## src/rtl/boot_copier.sv

```systemverilog
// boot_copier: copies WORDS boot-ROM words into BANKS interleaved RAM banks,
// optionally read-back verifies them, then releases the core via boot.
module boot_copier #(
    parameter int WORDS  = 512,
    parameter int ROM_AW = 9,
    parameter int RAM_AW = 14,
    parameter int BANKS  = 2,
    parameter int BASE   = 0,
    parameter int VERIFY = 1
) (
    input  logic                  clk,
    input  logic                  resetb,
    input  logic                  reboot_req,
    output logic [ROM_AW-1:0]     rom_addr,
    input  logic [31:0]           rom_data,
    output logic [RAM_AW-1:0]     ram_addr,
    output logic [31:0]           ram_di,
    output logic [BANKS-1:0]      ram_we,
    input  logic [32*BANKS-1:0]   ram_do,
    output logic                  boot,
    output logic                  busy,
    output logic                  error,
    output logic [ROM_AW-1:0]     fail_index,
    output logic [31:0]           checksum
);
    localparam int IW = ROM_AW + 1;
    localparam int BW = $clog2(BANKS);

    typedef enum logic [2:0] {S_PRIME, S_COPY, S_VPRIME, S_VERIFY, S_DONE, S_FAIL} state_t;

    state_t          state, state_n;
    logic [IW-1:0]   idx, idx_nx, sel_q;
    logic            last, mismatch, restart;

    assign idx_nx   = idx + IW'(1);
    assign last     = idx == IW'(WORDS - 1);
    // sel_q holds the bank of the address issued last cycle, matching ram_do latency
    assign mismatch = state == S_VERIFY && rom_data != ram_do[32*sel_q +: 32];
    assign restart  = (state == S_DONE || state == S_FAIL) && reboot_req;

    always_ff @(posedge clk) begin
        if (!resetb)
            state <= S_PRIME;
        else
            state <= state_n;
    end

    always_comb begin
        state_n = state;
        case (state)
            S_PRIME:  state_n = S_COPY;
            S_COPY:   state_n = last ? (VERIFY != 0 ? S_VPRIME : S_DONE) : S_COPY;
            S_VPRIME: state_n = S_VERIFY;
            S_VERIFY: state_n = mismatch ? S_FAIL : last ? S_DONE : S_VERIFY;
            S_DONE:   state_n = reboot_req ? S_PRIME : S_DONE;
            S_FAIL:   state_n = reboot_req ? S_PRIME : S_FAIL;
            default:  state_n = S_PRIME;
        endcase
    end

    always_comb begin
        rom_addr = (state == S_COPY || state == S_VERIFY) ? ROM_AW'(idx_nx) : '0;
        ram_addr = state == S_COPY   ? RAM_AW'(BASE) + RAM_AW'(idx >> BW) :
                   state == S_VPRIME ? RAM_AW'(BASE) :
                   state == S_VERIFY ? RAM_AW'(BASE) + RAM_AW'(idx_nx >> BW) : '0;
        ram_di   = state == S_COPY ? rom_data : '0;
        ram_we   = state == S_COPY ? BANKS'(1) << (idx & IW'(BANKS - 1)) : '0;
        boot     = state == S_DONE;
        busy     = state == S_PRIME || state == S_COPY || state == S_VPRIME || state == S_VERIFY;
    end

    always_ff @(posedge clk) begin
        if (!resetb) begin
            idx        <= '0;
            sel_q      <= '0;
            checksum   <= '0;
            error      <= 1'b0;
            fail_index <= '0;
        end else begin
            idx   <= ((state == S_COPY || state == S_VERIFY) && !last) ? idx_nx : '0;
            sel_q <= state == S_VERIFY ? (idx_nx & IW'(BANKS - 1)) : '0;
            if (restart) begin
                checksum   <= '0;
                error      <= 1'b0;
                fail_index <= '0;
            end else begin
                if (state == S_COPY)
                    checksum <= checksum + rom_data;
                if (mismatch) begin
                    error      <= 1'b1;
                    fail_index <= idx[ROM_AW-1:0];
                end
            end
        end
    end
endmodule

```

## config.mk

```make
export PLATFORM = ihp-sg13g2
export DESIGN_NAME = boot_copier
export DESIGN_NICKNAME = d
export VERILOG_FILES = /design/src/rtl/boot_copier.sv
export SDC_FILE = /design/constraint.sdc
export NUM_CORES = 1
export LEC_CHECK = 0
export BUFFER_PORTS_ARGS = -buffer_cell sg13g2_buf_4
export CAP_MARGIN = 20
export CORE_ASPECT_RATIO = 2
export CORE_MARGIN = 17
export CORE_UTILIZATION = 24
export DETAILED_ROUTE_END_ITERATION = 16
export PLACE_DENSITY = 0.54
export SYNTH_ARGS = -nofsm -noshare
export SYNTH_HDL_FRONTEND = slang
export SYNTH_SLANG_ARGS = --single-unit
```

## constraint.sdc

```tcl
create_clock -name clk -period 1.65 [get_ports clk]
set_input_delay 0.0825 -clock clk [delete_from_list [all_inputs] [get_ports clk]]
set_output_delay 0.0825 -clock clk [all_outputs]
set_load 0.02 [all_outputs]
```

**Word-level counts from Yosys, hierarchy flattened**

Index checks and enable logic that the tools add are counted.

- Input port bits: 99
- Register bits after elaboration: 65
- Output and inout port bits: 101

- Bitwise gates (word level): 1
- Reductions and logical operators: 13
- Add/subtract/negate cells: 2
- Equal/unequal tests: 7
- Muxes and demuxes: 12
- Shift operators: 2

Operator list:

| kind | number |
|---|---|
| $shiftx A64 B16 Y32 | 1 |
| $mux W9 | 4 |
| $add A32 B32 Y32 | 1 |
| $mux W32 | 1 |
| $ne A32 B32 Y1 | 1 |
| $pmux W3 S6 | 1 |
| $mux W3 | 4 |
| $add A10 B1 Y10 const B | 1 |
| $eq A10 B9 Y1 const B | 1 |
| $eq A3 B2 Y1 const B | 2 |
| $eq A3 B3 Y1 const B | 2 |
| $logic_or A1 B1 Y1 | 5 |
| $mux W2 | 2 |
| $reduce_and A2 Y1 | 2 |
| $eq A3 B1 Y1 const B | 1 |
| $logic_and A1 B1 Y1 | 3 |
| $logic_not A3 Y1 | 1 |
| $reduce_or A2 Y1 | 1 |
| $shl A1 B1 Y2 const A | 1 |
| $logic_not A1 Y1 | 1 |
| $not A1 Y1 | 1 |

**Logic depth before layout (Yosys ltp)**

Gate-level depths: netlist of the first run.

- Depth after elaboration: 5
- Gate-level depth with buffers: 13

**Worst setup path after synthesis of the first run**

Ideal clock, no wire load.

- Path kind: reg2reg
- From: reg checksum[0]
- To: reg checksum[27]
- Required time: 1,526 ps
- Stages on the path, launching flop included: 12
- Data arrival time: 1,783 ps
- Period minus slack after synthesis: 1,907 ps
- Path slack: -257 ps
- Buffers on the path: 0
- Path through: dfrbpq_1 > and2_2 > a221oi_1 > o21ai_1 > nand4_1 > a21oi_2 > nor4_1 > nor4_2 > a221oi_1 > or4_1 > a21o_1 > a21oi_2

- Longest elaborated chain between the ends: 1

Ends and longest elaborated chain:

| what | line | text |
|---|---|---|
| start, declared | 24 | `output logic [31:0] checksum` |
| start signal, assigned | 88 | `checksum <= checksum + rom_data;` |
| $add A32 B32 Y32 | 88 |  |

Every way passes these cells.
A chain may end at the register's enable or synchronous reset.

**Final worst setup path of the first run**

- From: reg checksum[12]
- To: reg checksum[17]

The elaborated chain is that of the path after synthesis.

==> metrics, run 1 <==
Synth area leaders dfrbpq_1, xnor2_1, nor2_1; cell taking the most area after synthesis dfrbpq_1; post-route ant nets 0; Worst-Skew Late Latency 0.17 ns; largest net degree at the start of global routing 9; # hold bufs at CTS 0; core area 39,600 µm²; Synth Instances 737; Die Height 318 µm; r2r worst-path depth 18; slowest cell delay on critical path 0.19 ns; Clk pwr share 0.261; Seq pwr share 0.423; CP most frequent cell buf_1; final setup margin -0.253 ns; CP Data Arrival Time 1.95 ns; Syn Area/Cell 13.1 µm²; Clock H-tree levels 3; Initial DRT Pass Iterations 4; Buffers on Ports 194; #FFs+latches synth 56; CP delay by family, top buffers and inverters; Placed Area 14,000 µm²; DIE AREA 55,900 µm²; share of layout cells above drive strength 1 0.278; leakage power 1610 nW; Area Overhead vs Synth 57.2%; Hold Crit Class in2reg; worst-path cell chain buf_2, or2_1, a221oi_1, o21ai_1, buf_1, buf_1, buf_1, buf_1, buf_1, buf_1, buf_1, buf_1, buf_1, a221oi_1, xor2_1, nor2_1, xnor2_1, nor2_1; Syn. warnings 1; Clock Path Buffers 2; Die Width 176 µm; final instance area 15,200 µm²; failing checks setup timing; first-pass GRT wire length 45.7 mm; Worst path depth 18; Cell Pwr Density 322 nW/µm²; Starting Density 0.244; Ports 200; antenna cell count 0; Seq/Total Area, Yosys 0.284; Final Hold Fails 0; Worst Hold Path Cells 2; DR DRC count 0; highest clock rate 525 MHz; vias per cell 5.26; Worst setup EP type flop; vias in the first global route 6,114; Psw 1.29 mW; post-DP HPWL 26.9 mm; skew final 0.00315 ns; CP bufs+invs 10; worst path required time 1.70 ns; Setup Crit Path Kind reg2reg; post-synth top area share 0.284; Synth Cell Area 9670 µm²; routed len/inst 27.2 µm; number of library cell types mapped by synthesis 36; clock period minus worst slack 1.90 ns; Startpoint Class flop; Tot Pwr 4.89 mW; CP max stage cell dfrbpq_2; CTS tree done; TNS Setup -3.11 ns; Tap Count 0; Num CTS Buffers 9; unrepaired setup endpoints after global routing yes; final setup vio count 31; status finished, violations left; Final period util 1.15; root buffer cell buf_16; commonest non-fill, non-tap cells in the layout buf_4, buf_1, nor2_1; initial antenna violation count 0; NumNets Final 1,254; Max-Cap Viols 0; Via Count 6,106; Slew headroom 0.888; Reg clk slew, reported paths 0.03 ns; max-fanout violation count 0; RD Place Congestion 0.559; TritonCTS Sinks 56; Sw Share 0.264; final max-slew violation count 0; worst slew pin tran 0.282 ns; Total GRT Usage 0.0747; routed wire length 31.6 mm; row count 74; CP Max Fanout 4; Comb pwr share 0.317; initial DRC count 341; peak supply drop 0.0271 V; commonest non-fill, non-tap cell in the layout buf_4; Pint 3.60 mW; global route overflow 0
synthesized netlist by cell type:
cell type,n
nor2_1,117
xnor2_1,78
dfrbpq_1,56
buf_1,52
nand2_1,45
and2_1,44
o21ai_1,40
mux2_1,35
a21oi_1,34
xor2_1,27
nand3_1,23
inv_1,22
nand4_1,19
nor3_1,18
buf_2,14
nand2b_1,14
nor4_1,13
or2_1,13
a21o_1,10
a221oi_1,9
nor2b_1,9
a22oi_1,8
and3_1,8
nand3b_1,7
or3_1,4
a21oi_2,3
or2_2,3
and4_1,2
buf_4,2
buf_8,2
and2_2,1
mux2_2,1
nor4_2,1
or4_1,1
tiehi,1
tielo,1
path summary, 6_finish.rpt:
path	from	endpoint	slack (ns)
worst max-delay path	checksum[12]	checksum[17]	-0.25
worst min-delay path	resetb	idx[9]	0.08
worst max register to register	checksum[12]	checksum[17]	-0.25
worst min register to register	idx[0]	idx[0]	0.29
layout make-up:
cell class | count | area, µm²
clock buffers | 16 | 459
fillers | 2646 | 24400
inverters | 22 | 120
multi-input cells | 587 | 6520
flip-flops and latches | 56 | 2760
tie cells | 61 | 443
repair buffers | 418 | 4900
cell families (layout without fill, tap and decap cells):
logic type             after synthesis  in the layout  synth area share
AND/OR/NAND/NOR                    342            342             0.307
AO/OA/AOI/OAI                      104            104             0.110
flip-flops                          56             56             0.284
multiplexers                        36             36            0.0677
buffers and inverters               92            456            0.0724
XOR/XNOR                           105            105             0.158
other                                2             61           0.00150
power groups by stage:
stage	logic (mW)	registers, mW	clock network (mW)
CTS	1.52	2.07	1.31
detailed placement	1.46	2.08	0
finish	1.55	2.07	1.28
global route	1.70	2.08	1.36
floorplan	0.736	2.14	0
global placement	1.45	2.08	0
sequential cells by signal (all words and copies together), names as in the netlist:
signal      flops
idx            10
state           3
error           1
fail_index      9
sel_q           1
checksum       32
through the flow:
step,hold slack [ns],setup slack (ns),utilization,std cells
detailed placement,0.259,-0.254,0.352,1108
floorplan,0.176,-0.173,-,796
CTS,0.0586,-0.207,0.376,1151
finish,0.0848,-0.253,0.384,1160
global route,0.0627,-0.398,0.384,1160
global placement,0.254,-0.225,0.352,1108
timing repair:
item / in CTS / in global routing
gates resized for setup: 37 / 46
setup buffers: 28 / 15
endpoints found under the setup margin: 34 / 46
pin swaps: 51 / 30
per-layer routing:
layer,part of all wire,vias up,GRT usage,wire (µm)
Metal3,0.39,140,0.102,12400
Metal2,0.58,2695,0.207,18200
Metal1,-,3271,-,-
Metal5,0,-,0,0
Metal4,0.029,0,0.000551,919
(Power assumes the default switching activity.)
==> run 2: changes to the inputs <==
- CORE_UTILIZATION: 24 -> 45
- PLACE_DENSITY: 0.54 -> 0.84
- REMOVE_ABC_BUFFERS: default -> 1
==> metrics, run 2 (synthesis results as in run 1) <==
status finished, violations left; failing checks setup timing; skew final 0.00531 ns; Metal4 WL 2.06 mm; Hold Crit Class in2reg; clock period minus worst slack 1.87 ns; Initial DRT Pass Iterations 4; leakage power 520 nW; Placed Area 13,800 µm²; # fillers 1,007; Ports 200; Num CTS Buffers 9; global route overflow 0; post-DP HPWL 24.4 mm; Buffers on Ports 194; first-pass GRT wire length 42.8 mm; Final period util 1.13; Total GRT Usage 0.117; Final Hold Fails 0; top register by number of flip-flops checksum; CP max stage cell dfrbpq_1; commonest non-fill, non-tap cells in the layout buf_4, buf_1, nor2_1; r2r worst-path depth 14; share of layout cells above drive strength 1 0.268; Tot Pwr 4.33 mW; CTS tree done; Max-Cap Viols 0; DR WL Metal3 10.9 mm; TNS Setup -3.80 ns; largest net degree at the start of global routing 9; reg2reg end checksum[31]; Clock Path Buffers 2; final instance area 14,700 µm²; Reg clk slew, reported paths 0.03 ns; routed wire length 29.2 mm; post-route ant nets 0; worst path required time 1.71 ns; Startpoint Class flop; Die Height 241 µm; Worst-Skew Late Latency 0.18 ns; Metal2 wire length 16.2 mm; CP delay by family, top simple AND/OR/NAND/NOR gates; highest clock rate 534 MHz; peak supply drop 0.00794 V; routed len/inst 25.9 µm; NumNets Final 1,232; final setup vio count 33; CP Max Fanout 4; max-fanout violation count 0; CP Data Arrival Time 1.93 ns; flop-to-flop setup slack -0.22 ns; TritonCTS Sinks 56; initial DRC count 373; worst slew pin tran 0.368 ns; Cell Pwr Density 294 nW/µm²; final max-slew violation count 0; Die Width 138 µm; Clock H-tree levels 3; unrepaired setup endpoints after global routing yes; commonest non-fill, non-tap cell in the layout buf_4; Setup Crit Path Kind reg2reg; Via Count 6,276; # hold bufs at CTS 0; initial antenna violation count 0; final core occ 0.697; root buffer cell buf_8; Worst setup EP type flop; vias in the first global route 5,937; core area 21,100 µm²; pre-CTS WS -0.251 ns; CP bufs+invs 3; slowest cell delay on critical path 0.18 ns; RR Startpoint checksum[0]; row count 54; final setup margin -0.221 ns; Starting Density 0.459; Area Overhead vs Synth 51.9%; worst-path cell chain and2_2, a221oi_1, buf_2, o21ai_1, buf_1, nand4_1, a21oi_2, nor4_2, nor4_2, buf_2, mux2_2, nand3_1, xnor2_1, nor2_1; vias per cell 5.55; biggest regs checksum (32), idx (10), fail_index (9); Hold Startpoint resetb; RD Place Congestion 0.633; Worst Hold Path Cells 2; DR DRC count 0; antenna cell count 0; Slew headroom 0.853; Tap Count 0; Largest register FFs 32; WHS Endpoint idx[9]; DIE AREA 33,200 µm²
[run 2: changes by cell type in the layout (fill, tap and decap cells not counted), sizes merged]
cell  before  now
buf      434  405
[run 2: how the worst max path moves through the flow]
stage                 start      endpoint  cells after the start
5_1_grt        checksum[20]  checksum[27]                     13
6_report        checksum[0]  checksum[31]                     14
3_3_place_gp       sel_q[0]      state[2]                     13
3_5_place_dp    checksum[0]  checksum[26]                     14
2_1_floorplan      state[2]  checksum[31]                     10
4_1_cts         checksum[0]  checksum[31]                     14
[run 2: through the flow]
step / hold WS [ns] / cells
after floorplan: 0.176 / 726
after global placement: 0.254 / 1100
after detailed placement: 0.261 / 1100
after CTS: 0.0593 / 1118
after global routing: 0.0580 / 1131
final: 0.0778 / 1131
[run 2: cell type report]
type | count | area [µm²] | area share
sequential | 56 | 2750 | 0.187
clock buffer | 9 | 212 | 0.0145
multi-input combinational | 587 | 6460 | 0.440
timing repair buffer | 396 | 4700 | 0.320
tie | 61 | 443 | 0.0301
inverter | 22 | 120 | 0.00815
[run 2: worst register-to-register path, delay by kind of cell (launching register included)]
kind	cells	stage delay, ns
buf+inv	3	0.35
xor+xnor	1	0.12
simple gates	6	0.66
compound gates	3	0.32
mux	1	0.12
flops	1	0.18
[run 2: where the power goes]
group          switching (mW)  internal, mW  total [mW]
Clock                   0.357         0.403       0.760
Combinational           0.773         0.735        1.51
Sequential             0.0660          1.99        2.06
Total                    1.20          3.13        4.33
[run 2: repair_timing]
item | in CTS | in global routing
pin swaps | 43 | 53
resized for setup | 31 | 46
setup buffers | 12 | 18
setup endpoints to repair | 33 | 38
[run 2: per-layer routing]
layer / vias to the layer above / GRT usage / part of all wire
Metal5: - / 0 / 0.0017
Metal4: 2 / 0.00791 / 0.071
Metal3: 255 / 0.151 / 0.37
Metal2: 2794 / 0.336 / 0.56
Metal1: 3225 / - / -
==> run 3: changes to the inputs <==
- GPL_TIMING_DRIVEN: default -> 0
==> metrics, run 3 (synthesis results as in run 1) <==
Sw Share 0.273; # fillers 1,038; core area 21,100 µm²; antenna cell count 0; skew final 0.00409 ns; Startpoint Class flop; multi-input logic area 6480 µm²; status finished, violations left; largest net degree at the start of global routing 9; CP Data Arrival Time 2.06 ns; flop-to-flop setup slack -0.35 ns; Clock Path Buffers 2; Max-Cap Viols 0; top register by number of flip-flops checksum; post-route ant nets 0; Ports 200; share of layout cells above drive strength 1 0.299; Psw 1.15 mW; biggest regs checksum (32), idx (10), fail_index (9); root buffer cell buf_8; Seq pwr share 0.504; final max-slew violation count 0; Die Height 241 µm; final setup vio count 35; failing checks setup timing; CP most frequent cell o21ai_1; CP Max Fanout 4; routed len/inst 29.1 µm; worst slew pin tran 0.310 ns; routed wire length 30.1 mm; Total GRT Usage 0.118; row count 54; Buffers on Ports 194; Slew headroom 0.876; final setup margin -0.346 ns; worst-path cell chain or2_2, a221oi_1, o21ai_1, nand3_1, a21oi_2, o21ai_1, nand4_1, buf_2, o21ai_1, and3_1, nor3_2, nand2b_1; peak supply drop 0.00775 V; DIE AREA 33,200 µm²; TritonCTS Sinks 56; Placed Area 12,700 µm²; worst path required time 1.72 ns; Die Width 138 µm; unrepaired setup endpoints after global routing yes; CTS tree done; highest clock rate 501 MHz; Starting Density 0.459; final instance area 14,100 µm²; Final period util 1.21; Final Hold Fails 0; Comb pwr share 0.317; leakage power 558 nW; Tap Count 0; # hold bufs at CTS 0; clock period minus worst slack 2.00 ns; Num CTS Buffers 9; post-DP HPWL 23.5 mm; vias per cell 5.93; commonest non-fill, non-tap cells in the layout buf_4, nor2_1, xnor2_1; NumNets Final 1,133; RD Place Congestion 0.632; Worst setup EP type flop; Via Count 6,116; Hold Crit Class in2reg; CP max stage cell a221oi_1; initial DRC count 506; initial antenna violation count 0; pre-CTS WS -1.06 ns; Largest register FFs 32; global route overflow 0; TNS Setup -6.47 ns; commonest non-fill, non-tap cell in the layout buf_4; slowest cell delay on critical path 0.21 ns; vias in the first global route 5,660; Setup Crit Path Kind reg2reg; Initial DRT Pass Iterations 5; Worst-Skew Late Latency 0.18 ns; Clk pwr share 0.179; Clock H-tree levels 3; Pint 3.05 mW; max-fanout violation count 0; DR DRC count 0; Cell Pwr Density 298 nW/µm²; first-pass GRT wire length 42.6 mm; Area Overhead vs Synth 45.4%; Reg clk slew, reported paths 0.03 ns; FF+latch area 2750 µm²
run 3: changes by cell type in the layout (fill, tap and decap cells not counted), moves of 2 or more:
cell | previous run | this run
inv_2 | 0 | 2
nor3_2 | 8 | 11
buf_2 | 30 | 24
buf_8 | 19 | 21
inv_1 | 22 | 20
buf_1 | 155 | 58
nor3_1 | 10 | 7
run 3: stage by stage:
step                       util  hold WS, ns  power, mW  std cells
final                     0.668       0.0690       4.19       1032
after global routing      0.668       0.0396       4.37       1032
after CTS                 0.652       0.0534       4.16       1017
after detailed placement  0.601        0.255       3.34        965
after global placement    0.585        0.254       3.29        920
after floorplan               -        0.176       2.78        726
run 3: power by group through the flow:
stage	Clock [mW]	Combinational, mW	Sequential [mW]
after floorplan	0	0.619	2.16
after global placement	0	1.15	2.14
after detailed placement	0	1.21	2.13
after CTS	0.766	1.28	2.11
after global routing	0.816	1.43	2.13
final	0.750	1.33	2.11
run 3: per-layer routing:
metal | wire length, µm | vias up | GRT usage | part of all wire
Metal1 | - | 3027 | - | -
Metal2 | 16200 | 2785 | 0.338 | 0.54
Metal3 | 11700 | 304 | 0.156 | 0.39
Metal4 | 2180 | 0 | 0.00339 | 0.073
Metal5 | 0 | - | 0 | 0
run 3: critical path: cells and delay by family, from the launching register on:
| family | cells | cell delay [ns] |
|---|---|---|
| AOI/OAI and AO/OA | 5 | 0.86 |
| buffers and inverters | 1 | 0.12 |
| DFF | 1 | 0.19 |
| and+or+nand+nor | 6 | 0.70 |
run 3: worst paths after layout:
path / from / to / cells past startpoint
worst max register to register: checksum[1] / checksum[29] / 12
worst min register to register: idx[3] / fail_index[3] / 2
worst max-delay path: checksum[1] / checksum[29] / 12
worst min-delay path: resetb / idx[9] / 2
run 3: final cells by class:
| type | count | area share |
|---|---|---|
| Multi-Input combinational cell | 587 | 0.461 |
| Timing Repair Buffer | 297 | 0.288 |
| Sequential cell | 56 | 0.196 |
| Tie cell | 61 | 0.0315 |
| Clock buffer | 9 | 0.0151 |
| Inverter | 22 | 0.00877 |
run 3: timing repair:
action | in CTS | in global routing
endpoints found under the setup margin | 77 | 72
setup buffers | 46 | 20
gates resized for setup | 80 | 39
pin swaps | 56 | 50
